<file path="config.mk">
export PLATFORM = asap7
export DESIGN_NAME = pe_priority_scan
export DESIGN_NICKNAME = d
export VERILOG_FILES = /design/src/rtl/pe_priority_scan.sv
export SDC_FILE = /design/constraint.sdc
export NUM_CORES = 1
export LEC_CHECK = 0
export BUFFER_PORTS_ARGS = -buffer_cell BUFx2_ASAP7_75t_R
export CORE_UTILIZATION = 52
export CORNER = TC
export DETAILED_ROUTE_END_ITERATION = 6
export HOLD_SLACK_MARGIN = 3.0
export PLACE_DENSITY = 0.87
export RECOVER_POWER = 25
export SKIP_CTS_REPAIR_TIMING = 1
export SYNTH_ARGS = -nofsm -noshare
export SYNTH_HDL_FRONTEND = slang
export SYNTH_SLANG_ARGS = --single-unit
</file>
<file path="constraint.sdc">
# times in ps, capacitances in fF
create_clock -name clk -period 390 [get_ports clk]
set_clock_uncertainty 15 [all_clocks]
set_input_delay 39 -clock clk [delete_from_list [all_inputs] [get_ports clk]]
set_output_delay 39 -clock clk [all_outputs]
set_load 0.5 [all_outputs]
</file>
<file path="src/rtl/pe_priority_scan.sv">
// pe_priority_scan: sequential priority evaluator. It captures one pixel's candidate layers,
// scans them one per cycle and returns the front-most (top) and next (second) visible layers.
// Slots that no layer wins fall back to the backdrop color with layer index NUM_LAYERS.
//
// Ports:
//   clk, rst_b       clock (rising edge), asynchronous active-low reset
//   clear            synchronous abort/flush; discards any job and zeroes results
//   in_valid/ready   job handshake; in_ready is high only in idle with clear low
//   layer_color      packed per-layer colors, layer i at [i*COLOR_WIDTH +: COLOR_WIDTH]
//   layer_prio       packed per-layer priorities, 0 = front-most
//   layer_en         per-layer visible flag
//   backdrop_color   color used for any slot that no layer wins
//   out_valid/ready  result handshake; results are held while out_valid is high
//   top_*/second_*   registered results (color, layer index)
module pe_priority_scan #(
  parameter int unsigned NUM_LAYERS  = 5,
  parameter int unsigned COLOR_WIDTH = 15,
  parameter int unsigned PRIO_WIDTH  = 2,
  parameter int unsigned LAYER_W     = $clog2(NUM_LAYERS + 1)
) (
  input  logic                              clk,
  input  logic                              rst_b,
  input  logic                              clear,
  input  logic                              in_valid,
  output logic                              in_ready,
  input  logic [NUM_LAYERS*COLOR_WIDTH-1:0] layer_color,
  input  logic [NUM_LAYERS*PRIO_WIDTH-1:0]  layer_prio,
  input  logic [NUM_LAYERS-1:0]             layer_en,
  input  logic [COLOR_WIDTH-1:0]            backdrop_color,
  output logic                              out_valid,
  input  logic                              out_ready,
  output logic [COLOR_WIDTH-1:0]            top_color,
  output logic [LAYER_W-1:0]                top_layer,
  output logic [COLOR_WIDTH-1:0]            second_color,
  output logic [LAYER_W-1:0]                second_layer
);

  typedef enum logic [1:0] {StIdle, StScan, StDone} state_e;

  localparam logic [LAYER_W-1:0] BdLayer = LAYER_W'(NUM_LAYERS);
  localparam logic [LAYER_W-1:0] LastIdx = LAYER_W'(NUM_LAYERS - 1);

  state_e                            state_q, state_d;
  logic [LAYER_W-1:0]                idx_q, idx_d;
  logic [NUM_LAYERS*COLOR_WIDTH-1:0] color_q, color_d;
  logic [NUM_LAYERS*PRIO_WIDTH-1:0]  prio_q, prio_d;
  logic [NUM_LAYERS-1:0]             en_q, en_d;
  logic [COLOR_WIDTH-1:0]            bd_q, bd_d;

  logic [COLOR_WIDTH-1:0] top_color_q, top_color_d, sec_color_q, sec_color_d;
  logic [LAYER_W-1:0]     top_layer_q, top_layer_d, sec_layer_q, sec_layer_d;
  logic [PRIO_WIDTH-1:0]  top_prio_q, top_prio_d, sec_prio_q, sec_prio_d;
  // Slot still holds the backdrop, so any enabled layer beats it regardless of priority.
  logic                   top_bd_q, top_bd_d, sec_bd_q, sec_bd_d;

  logic [COLOR_WIDTH-1:0] cur_color;
  logic [PRIO_WIDTH-1:0]  cur_prio;
  logic                   cur_en;

  // Select the captured layer under evaluation.
  always_comb begin
    cur_color = '0;
    cur_prio  = '0;
    cur_en    = 1'b0;
    for (int unsigned i = 0; i < NUM_LAYERS; i++) begin
      if (idx_q == LAYER_W'(i)) begin
        cur_color = color_q[i*COLOR_WIDTH +: COLOR_WIDTH];
        cur_prio  = prio_q[i*PRIO_WIDTH +: PRIO_WIDTH];
        cur_en    = en_q[i];
      end
    end
  end

  always_comb begin
    state_d     = state_q;
    idx_d       = idx_q;
    color_d     = color_q;
    prio_d      = prio_q;
    en_d        = en_q;
    bd_d        = bd_q;
    top_color_d = top_color_q;
    top_layer_d = top_layer_q;
    top_prio_d  = top_prio_q;
    top_bd_d    = top_bd_q;
    sec_color_d = sec_color_q;
    sec_layer_d = sec_layer_q;
    sec_prio_d  = sec_prio_q;
    sec_bd_d    = sec_bd_q;

    if (clear) begin
      state_d     = StIdle;
      idx_d       = '0;
      top_color_d = '0;
      top_layer_d = '0;
      top_prio_d  = '0;
      top_bd_d    = 1'b0;
      sec_color_d = '0;
      sec_layer_d = '0;
      sec_prio_d  = '0;
      sec_bd_d    = 1'b0;
    end else begin
      unique case (state_q)
        StIdle: begin
          if (in_valid) begin
            color_d     = layer_color;
            prio_d      = layer_prio;
            en_d        = layer_en;
            bd_d        = backdrop_color;
            top_color_d = backdrop_color;
            top_layer_d = BdLayer;
            top_prio_d  = '0;
            top_bd_d    = 1'b1;
            sec_color_d = backdrop_color;
            sec_layer_d = BdLayer;
            sec_prio_d  = '0;
            sec_bd_d    = 1'b1;
            idx_d       = '0;
            state_d     = StScan;
          end
        end
        StScan: begin
          // Strict compares plus ascending scan give lower indices precedence on ties.
          if (cur_en && (top_bd_q || cur_prio < top_prio_q)) begin
            sec_color_d = top_color_q;
            sec_layer_d = top_layer_q;
            sec_prio_d  = top_prio_q;
            sec_bd_d    = top_bd_q;
            top_color_d = cur_color;
            top_layer_d = idx_q;
            top_prio_d  = cur_prio;
            top_bd_d    = 1'b0;
          end else if (cur_en && (sec_bd_q || cur_prio < sec_prio_q)) begin
            sec_color_d = cur_color;
            sec_layer_d = idx_q;
            sec_prio_d  = cur_prio;
            sec_bd_d    = 1'b0;
          end
          idx_d = idx_q + 1'b1;
          if (idx_q == LastIdx) begin
            state_d = StDone;
          end
        end
        StDone: begin
          if (out_ready) begin
            state_d = StIdle;
          end
        end
        default: state_d = StIdle;
      endcase
    end
  end

  always_ff @(posedge clk or negedge rst_b) begin
    if (!rst_b) begin
      state_q     <= StIdle;
      idx_q       <= '0;
      color_q     <= '0;
      prio_q      <= '0;
      en_q        <= '0;
      bd_q        <= '0;
      top_color_q <= '0;
      top_layer_q <= '0;
      top_prio_q  <= '0;
      top_bd_q    <= 1'b0;
      sec_color_q <= '0;
      sec_layer_q <= '0;
      sec_prio_q  <= '0;
      sec_bd_q    <= 1'b0;
    end else begin
      state_q     <= state_d;
      idx_q       <= idx_d;
      color_q     <= color_d;
      prio_q      <= prio_d;
      en_q        <= en_d;
      bd_q        <= bd_d;
      top_color_q <= top_color_d;
      top_layer_q <= top_layer_d;
      top_prio_q  <= top_prio_d;
      top_bd_q    <= top_bd_d;
      sec_color_q <= sec_color_d;
      sec_layer_q <= sec_layer_d;
      sec_prio_q  <= sec_prio_d;
      sec_bd_q    <= sec_bd_d;
    end
  end

  assign in_ready     = (state_q == StIdle) && !clear;
  assign out_valid    = (state_q == StDone);
  assign top_color    = top_color_q;
  assign top_layer    = top_layer_q;
  assign second_color = sec_color_q;
  assign second_layer = sec_layer_q;

endmodule

</file>
==> impl_metrics.toml, run 1 <==
[status]
outcome = "finished, violations left"
violations = "negative hold slack"

[critical_path]
timing.rr.start = "idx_q[0]$_DFFE_PN0P_"
arrival_ps = 446
start_kind = "flop"
r2r-end = "second_color[3]$_DFFE_PN0P_"
setup.worst_path.class = "reg -> reg"
rrSetupSlack_ps = 4
worstPathBufferInverterCount = 4
crit_family = "simple AND/OR/NAND/NOR gates"
worstRegToRegCells = 11
path_cells = "BUFx3 -> NOR2x1 -> BUFx3 -> AND3x1 -> OR4x1 -> OAI21x1 -> AOI21x1 -> BUFx6f -> BUFx6f -> OR3x1 -> OA211x2"
slowest_delay_ps = 77
cp_slowest_cell = "DFFASRHQNx1"
crit_required_ps = 450
worstPathMaxFanout = 17
endpoint_kind = "flop"

[hold_path]
hold_class = "in -> reg"
hold_end = "color_q[35]$_DFFE_PN0P_"
whs_path_depth = 2
min_from = "layer_color[35]"

[finish]
fin_cells = 1388
nFillCells = 946
antenna_cells = 0
layout-drive-gt1-share_pct = 47.19
final_nets = 1379
final_common_cell = "BUFx2"
final_cell_mix = "381 x BUFx2, 137 x DFFASRHQNx1, 137 x TIEHIx1, 118 x AO21x1, 111 x NOR2x1"
syn_to_final_growth_pct = 38.41
utilization_pct = 72.84

[detailed_routing]
drcViolationCount = 0
wl_per_cell_um = 2.070
dr.first_iter.drc_count = 326
wirelength_um = 2873
vias_per_cell = 6.832
firstDrtPassIters = 4
vias = 9483
detail-route-antenna-nets = 0

[placement]
gp_congestion = 0.5704
placedCellCount = 1114
post-dp-hpwl_um = 1779
numPortBuffers = 147

[timing]
period_share_pct = 98.90
finalHoldViolCount = 24
fmax_mhz = 2593
max-slew-margin-rel_pct = 10.96
fin_hold_ws_ps = -37.29
setup_viol = 0
post-route-min-period_ps = 385.7
worstMarginPinSlew_ps = 284.9
slew_violations = 0

[clock_network]
cts_buffer_depth = 2
htree_levels = 4
cts_num_sinks = 137
tritoncts = "built"
cts_inserted_buffers = 17
cts_root_buf = "BUFx4"
clk_pin_slew_ps = 15
insertion_delay_ps = 85

[logic_synthesis]
ys_seq_area_share_pct = 48.01
yosysWarnings = 1
synth_area_leaders = "DFFASRHQNx1 48%, AO21x1 9.5%, NOR2x1 9.0%, OA21x2 4.4%, OA211x2 4.1%"
syn_area_per_cell_um2 = 0.1435
synthCells = 754
synth_top_cell_by_area = "DFFASRHQNx1"
syn_area_um2 = 108.2
synth.distinct_cells = 33
synth-seq-cells = 137
synth_top_area_share_pct = 48.01

[global_routing]
grt_max_degree = 101
grt_pass1_vias = 7494
grt_busiest_layer = "M2"
grt_pass1_wl_um = 3689
grt_use_total_pct = 10.80
grtUsagem3_pct = 21.11
use_m2_pct = 25.23
grtUsagem4_pct = 4.120
gr-total-overflow = 0

[power]
ir_worst_vdd_mv = 3.712
power_density_nw_per_um2 = 8885
power_leakage_nw = 106.5

[job]
max_cap_viol_count = 0

[die]
io_pins = 148
die_area_um2 = 269.7
start_util_pct = 52.62
rows = 53
die-width_um = 16.42
die_h_um = 16.42
coreArea_um2 = 205.5
flip-flops by register name, summed over array words and instances (netlist names), 3 cells and up:
register / flops
top_layer: 3
color_q: 75
prio_q: 10
second_layer: 3
en_q: 5
second_color: 15
top_color: 15
idx_q: 3
how the worst max path moves through the flow:
| stage | endpoint | startpoint | slack [ps] | cells after the start |
|---|---|---|---|---|
| 2_1_floorplan | second_color[10]$_DFFE_PN0P_ | idx_q[0]$_DFFE_PN0P_ | 2 | 10 |
| 3_3_place_gp | second_color[9]$_DFFE_PN0P_ | idx_q[0]$_DFFE_PN0P_ | 2 | 9 |
| 3_5_place_dp | second_color[9]$_DFFE_PN0P_ | idx_q[0]$_DFFE_PN0P_ | -2 | 9 |
| 4_1_cts | second_color[9]$_DFFE_PN0P_ | idx_q[0]$_DFFE_PN0P_ | -4 | 9 |
| 5_1_grt | second_color[14]$_DFFE_PN0P_ | idx_q[0]$_DFFE_PN0P_ | -1 | 11 |
| 6_report | second_color[3]$_DFFE_PN0P_ | idx_q[0]$_DFFE_PN0P_ | 4 | 11 |
metal layers:
layer / wire length (um) / share of wire [%]
M7: 0 / 0
M6: 0 / 0
M5: 90 / 3.1
M4: 378 / 13
M3: 1533 / 53
M2: 869 / 30
area by class of cell:
| class | count | area [um2] | area share, % |
|---|---|---|---|
| clock inverters | 9 | 0.7582 | 0.5064 |
| tie cells | 137 | 5.992 | 4.002 |
| inverters | 54 | 2.391 | 1.597 |
| clock buffers | 23 | 4.345 | 2.902 |
| well taps | 106 | 3.091 | 2.064 |
| flip-flops and latches | 137 | 51.93 | 34.69 |
| repair buffers | 422 | 32.24 | 21.53 |
| multi-input cells | 500 | 48.97 | 32.71 |
Yosys cell counts (all sizes together):
master,instances
AO221,16
OA33,1
NAND2,27
AND5,1
AOI21,2
AO211,1
OR2,3
AND3,21
AND4,3
OA21,47
OR3,37
OA211,38
DFFASRHQN,137
INV,54
OR4,2
OAI21,5
OA222,14
AO31,1
AO21,119
AND2,38
BUF,63
AO32,7
NAND3,2
OAI22,1
NOR2,113
TIEHI,1
kinds of logic (layout without fill, tap and decap cells):
group / after synthesis / after routing / share of synthesized area (%)
other cells: 1 / 137 / 0.04044
flops: 137 / 137 / 48.01
buf+inv: 117 / 508 / 6.820
compound gates: 252 / 252 / 24.80
simple gates: 247 / 248 / 20.33
per-stage QoR:
step | total power [mW] | hold slack (ps) | cell area, um2 | setup WS, ps | setup TNS, ps
detailed placement | 0.8372 | 48.75 | 126.6 | -1.535 | -3.124
floorplan | 0.7511 | 2.837 | 114.1 | 2.019 | 0
global placement | 0.8324 | 48.53 | 126.6 | 1.729 | 0
CTS | 1.241 | -41.28 | 131.7 | -3.723 | -45.63
finish | 1.330 | -37.29 | 149.7 | 4.297 | 0
global route | 1.365 | -41.15 | 149.7 | -1.168 | -7.520
power by group:
group / leakage (nW) / switching [mW] / internal [mW]
clock: 7.23 / 0.173 / 0.237
sequential: 23.0 / 0.0510 / 0.424
combinational: 76.3 / 0.196 / 0.251
total: 107 / 0.419 / 0.911
worst reg2reg max path, delay by kind of cell, from the launching register on:
kind                   cells  stage delay [ps]
buffers and inverters      4              102
DFF                        1               77
and+or+nand+nor            4              109
AOI/OAI and AO/OA          3               74
Note: power is estimated with default switching activity, not from simulation.
==> inputs of run 2 (changes only) <==
--- a/config.mk
+++ b/config.mk
@@ -6,11 +6,11 @@
 export NUM_CORES = 1
 export LEC_CHECK = 0
 export BUFFER_PORTS_ARGS = -buffer_cell BUFx2_ASAP7_75t_R
-export CORE_UTILIZATION = 52
+export CORE_UTILIZATION = 45
 export CORNER = TC
 export DETAILED_ROUTE_END_ITERATION = 6
 export HOLD_SLACK_MARGIN = 3.0
-export PLACE_DENSITY = 0.87
+export PLACE_DENSITY = 0.78
 export RECOVER_POWER = 25
 export SKIP_CTS_REPAIR_TIMING = 1
 export SYNTH_ARGS = -nofsm -noshare
==> run 2 against run 1 <==
Compared with the run above:
- setup slack gained 5.3 ps
- non-clock buffer count shrank 6
- critical endpoint is now sec_prio_q[0]$_DFFE_PN0P_
- via count shrank 1.4%
- sequential share of layout area grew 0.11 points
- register-to-register slack gained 5 ps
- the flow still finishes with violations (negative hold slack)
- maximum frequency grew 1.4%
- sequential power is essentially flat
- first-iteration DRC count grew 19%
- wire length shrank 3.3%
- global-route usage shrank 1.1 points
- clock power is essentially flat
==> impl_metrics.toml, run 2 (synthesis gave the netlist of run 1 again) <==
[status]
outcome = "finished, violations left"
violations = "negative hold slack"

[critical_path]
start_kind = "flop"
path_cells = "BUFx3 -> AND2x2 -> AO211x2 -> OA211x2 -> AO221x1 -> AND4x2 -> BUFx6f -> OA21x2 -> AO32x1"
setup.worst_path.class = "reg -> reg"
slowest_delay_ps = 75
worstPathMaxFanout = 17
r2r-end = "sec_prio_q[0]$_DFFE_PN0P_"
cp_slowest_cell = "DFFASRHQNx1"
crit_required_ps = 438
worstPathBufferInverterCount = 2
crit_family = "compound AO/OA/AOI/OAI gates"
endpoint_kind = "flop"
arrival_ps = 428
rrSetupSlack_ps = 10
timing.rr.start = "idx_q[2]$_DFFE_PN0P_"
crit_start = "idx_q[2]$_DFFE_PN0P_"
worstRegToRegCells = 9

[finish]
final_common_cell = "BUFx2"
largest_register_ff_count = 75
fin_cells = 1389
final_nets = 1372
final_cell_mix = "384 x BUFx2, 137 x DFFASRHQNx1, 137 x TIEHIx1, 118 x AO21x1, 111 x NOR2x1"
layout-drive-gt1-share_pct = 46.90
antenna_cells = 0
nFillCells = 1159
syn_to_final_growth_pct = 38.00
largest-register = "color_q"

[clock_network]
insertion_delay_ps = 85
clk_pin_slew_ps = 16
tritoncts = "built"
htree_levels = 4
cts_root_buf = "BUFx4"
cts_num_sinks = 137
cts_buffer_depth = 2
cts_inserted_buffers = 17

[power]
power_density_nw_per_um2 = 8807
ir_worst_vdd_mv = 2.964
power_mw = 1.315
power_leakage_nw = 105.1

[timing]
slew_violations = 0
post-route-min-period_ps = 380.4
worstMarginPinSlew_ps = 201.8
finalHoldViolCount = 30
period_share_pct = 97.54
max-slew-margin-rel_pct = 36.95
setup_viol = 0
rsz0062_at_grt = "false"
fin_hold_ws_ps = -37.97
setup-tns-final_ps = 0
fmax_mhz = 2629
setup_slack_ps = 9.578

[detailed_routing]
dr.first_iter.drc_count = 387
detail-route-antenna-nets = 0
wl_per_cell_um = 1.999
vias_per_cell = 6.729
wirelength_um = 2777
vias = 9346
firstDrtPassIters = 4
drcViolationCount = 0

[hold_path]
min_from = "layer_color[45]"
hold_class = "in -> reg"
hold_end = "color_q[45]$_DFFE_PN0P_"
whs_path_depth = 2

[global_routing]
grt_pass1_vias = 7430
gr-total-overflow = 0
grt_max_degree = 85
grt_pass1_wl_um = 3756
grt_use_total_pct = 9.680

[die]
die_h_um = 17.50
die-width_um = 17.50
rows = 57
coreArea_um2 = 237.7
io_pins = 148
start_util_pct = 45.51
die_area_um2 = 306.4

[placement]
dp_slack_ps = 4.672
placedCellCount = 1121
gp_congestion = 0.6067
post-dp-hpwl_um = 1841
numPortBuffers = 147

[job]
max_cap_viol_count = 0
## run 2: cell count changes in the layout (fill, tap and decap cells not counted)
cell          delta
BUFx4f           -1
CKINVDCx5p33     +1
BUFx3            -7
INVx6            +2
BUFx2            +3
INVx3            -2
BUFx8            -3
NOR2x2           -1
INVx4            +1
## run 2: metal layers
layer,global-route usage (%),routed length [um],vias to the layer above
M1,-,-,3491
M2,22.98,936,5053
M3,18.90,1426,712
M4,3.220,341,87
M5,2.682,70,3
M6,0,1,0
M7,0,0,-
## run 2: layout make-up
| cell class | count | area (um2) | share of cell area, % |
|---|---|---|---|
| Tie cell | 137 | 5.992 | 4.014 |
| Clock buffer | 21 | 4.024 | 2.696 |
| Tap cell | 114 | 3.324 | 2.227 |
| Clock inverter | 11 | 1.254 | 0.8400 |
| Sequential cell | 137 | 51.93 | 34.79 |
| Inverter | 54 | 2.391 | 1.602 |
| Multi-Input combinational cell | 499 | 48.83 | 32.71 |
| Timing Repair Buffer | 416 | 31.52 | 21.12 |
## run 2: stage by stage
| step | cell area [um2] | utilization [%] |
|---|---|---|
| final | 149.3 | 62.80 |
| after global routing | 149.3 | 62.80 |
| after CTS | 131.9 | 55.51 |
| after detailed placement | 126.7 | 53.29 |
| after global placement | 126.7 | 53.29 |
| after floorplan | 114.1 | - |
## run 2: power breakdown
group	switching [mW]	leakage, nW	internal, mW	total, mW
combinational	0.191	74.9	0.244	0.435
sequential	0.0489	23.0	0.423	0.472
clock	0.180	7.22	0.227	0.407
## run 2: worst max path at each step
stage	to	slack, ps	depth (start not counted)
after global routing	second_layer[2]$_DFFE_PN0P_	4	9
final	sec_prio_q[0]$_DFFE_PN0P_	10	9
after detailed placement	sec_prio_q[1]$_DFFE_PN0P_	5	8
after floorplan	second_color[10]$_DFFE_PN0P_	2	10
after CTS	second_color[0]$_DFFE_PN0P_	0.8	8
after global placement	second_color[8]$_DFFE_PN0P_	9	8
==> inputs of run 3 (changes only) <==
--- a/config.mk
+++ b/config.mk
@@ -8,6 +8,7 @@
 export BUFFER_PORTS_ARGS = -buffer_cell BUFx2_ASAP7_75t_R
 export CORE_UTILIZATION = 45
 export CORNER = TC
+export CTS_BUF_LIST = BUFx8_ASAP7_75t_R BUFx16f_ASAP7_75t_R
 export DETAILED_ROUTE_END_ITERATION = 6
 export HOLD_SLACK_MARGIN = 3.0
 export PLACE_DENSITY = 0.78
==> run 3 against run 2 <==
Compared with the run above:
- the run still ends with negative hold slack unresolved
- sequential power hardly changed
- flip-flop and latch count stayed put
- setup slack worse by 1.4 ps
- largest cell class unchanged
- first-iteration DRC count is 10% lower
- register-to-register slack hardly changed
- maximum frequency is 0.37% lower
- utilization is 0.68 points higher
- via count is 0.47% lower
- combinational power hardly changed
- highest routed layer is now M5
- non-clock buffer count stayed put
==> impl_metrics.toml, run 3 (synthesis gave the netlist of run 1 again) <==
[timing]
slew_violations = 0
rsz0062_at_grt = "false"
post-route-min-period_ps = 381.9
setup_viol = 0
max-slew-margin-rel_pct = 38.48
setup-tns-final_ps = 0
period_share_pct = 97.91
worstMarginPinSlew_ps = 196.9
finalHoldViolCount = 15
fmax_mhz = 2619
fin_hold_ws_ps = -31.50

[critical_path]
endpoint_kind = "flop"
setup.worst_path.class = "reg -> reg"
crit_family = "compound AO/OA/AOI/OAI gates"
start_kind = "flop"
worstPathBufferInverterCount = 3
worstPathMaxFanout = 15
slowest_delay_ps = 67
arrival_ps = 422
crit_required_ps = 430
path_cells = "BUFx6f -> NAND2x1 -> OA211x2 -> OR3x2 -> BUFx3 -> NOR2x2 -> BUFx3 -> OA211x2 -> AO221x1 -> OA211x2"
cp_common_cell = "OA211x2"
cp_slowest_cell = "DFFASRHQNx1"

[die]
die-width_um = 17.50
coreArea_um2 = 237.7
die_h_um = 17.50
start_util_pct = 45.51
rows = 57
die_area_um2 = 306.4
io_pins = 148

[finish]
fin_cells = 1389
antenna_cells = 0
largest-register = "color_q"
utilization_pct = 63.48
final_cell_mix = "383 x BUFx2, 137 x DFFASRHQNx1, 137 x TIEHIx1, 118 x AO21x1, 111 x NOR2x1"
final_nets = 1372
final_cell_area_um2 = 150.9
final_common_cell = "BUFx2"
largest_register_ff_count = 75
syn_to_final_growth_pct = 39.49
nFillCells = 1136
layout-drive-gt1-share_pct = 46.82

[clock_network]
cts_inserted_buffers = 17
insertion_delay_ps = 82
tritoncts = "built"
cts_root_buf = "BUFx8"
cts_num_sinks = 137
clk_pin_slew_ps = 13
htree_levels = 4
cts_buffer_depth = 2

[detailed_routing]
firstDrtPassIters = 4
dr.first_iter.drc_count = 348
wirelength_um = 2786
vias_per_cell = 6.697
vias = 9302
wl_m4_um = 366
detail-route-antenna-nets = 0
highest_layer = "M5"
m3WireLength_um = 1424
wl_per_cell_um = 2.006
drcViolationCount = 0
m2_length_um = 915

[power]
ir_worst_vdd_mv = 4.377
power_density_nw_per_um2 = 9460
power_leakage_nw = 107.9

[global_routing]
grt_use_total_pct = 9.709
grt_pass1_wl_um = 3765
grt_max_degree = 85
grt_pass1_vias = 7489
gr-total-overflow = 0

[status]
outcome = "finished, violations left"
violations = "negative hold slack"

[placement]
numPortBuffers = 147
post-dp-hpwl_um = 1841
dpl_cell_area_um2 = 126.7
gp_congestion = 0.6067
placedCellCount = 1121

[job]
max_cap_viol_count = 0

[hold_path]
hold_class = "in -> reg"
run 3: changes by cell type in the layout (fill, tap and decap cells not counted), sizes merged:
cell and change:
BUF -3, INV +3
run 3: final cells by class:
| cell class | count | area (um2) | area share, % |
|---|---|---|---|
| Tap cell | 114 | 3.324 | 2.203 |
| Inverter | 54 | 2.391 | 1.585 |
| Multi-Input combinational cell | 499 | 48.83 | 32.36 |
| Clock buffer | 18 | 5.482 | 3.633 |
| Clock inverter | 14 | 1.414 | 0.9373 |
| Timing Repair Buffer | 416 | 31.52 | 20.89 |
| Sequential cell | 137 | 51.93 | 34.42 |
| Tie cell | 137 | 5.992 | 3.971 |
run 3: report_power, final:
| part | internal (mW) | total (mW) | switching [mW] |
|---|---|---|---|
| clock | 0.314 | 0.519 | 0.205 |
| combinational | 0.244 | 0.435 | 0.191 |
| sequential | 0.424 | 0.473 | 0.0487 |
run 3: final timing paths:
path                                                 from                          end  slack, ps  cells after the start
worst max-delay path                 idx_q[0]$_DFFE_PN0P_  second_color[4]$_DFFE_PN0P_          8                     10
worst min-delay path                      layer_color[46]      color_q[46]$_DFFE_PN0P_        -31                      2
worst max register to register       idx_q[0]$_DFFE_PN0P_  second_color[4]$_DFFE_PN0P_          8                     10
worst min register to register  top_prio_q[0]$_DFFE_PN0P_    top_prio_q[0]$_DFFE_PN0P_         52                      1
max in group asynchronous                           rst_b          en_q[0]$_DFFE_PN0P_        266                      4
min in group asynchronous                           rst_b  second_color[9]$_DFFE_PN0P_         22                      4
run 3: layer usage:
metal / global-route usage [%] / vias up
M4: 3.374 / 97
M1: - / 3491
M3: 18.83 / 743
M5: 2.788 / 0
M2: 22.98 / 4971
M7: 0 / -
M6: 0 / 0
run 3: metrics by stage:
step,power (mW),worst slack [ps]
2_1_floorplan,0.7511,2.019
6_report,1.427,8.150
5_1_grt,1.467,2.431
3_5_place_dp,0.8355,4.672
4_1_cts,1.351,1.328
3_3_place_gp,0.8321,9.219
run 3: worst reg2reg max path, stage delays in order (launching register included):
cell and delay, ps:
DFFASRHQNx1 67, BUFx6f 30, NAND2x1 12, OA211x2 43, OR3x2 41, BUFx3 25, NOR2x2 14, BUFx3 31
OA211x2 36, AO221x1 20, OA211x2 26
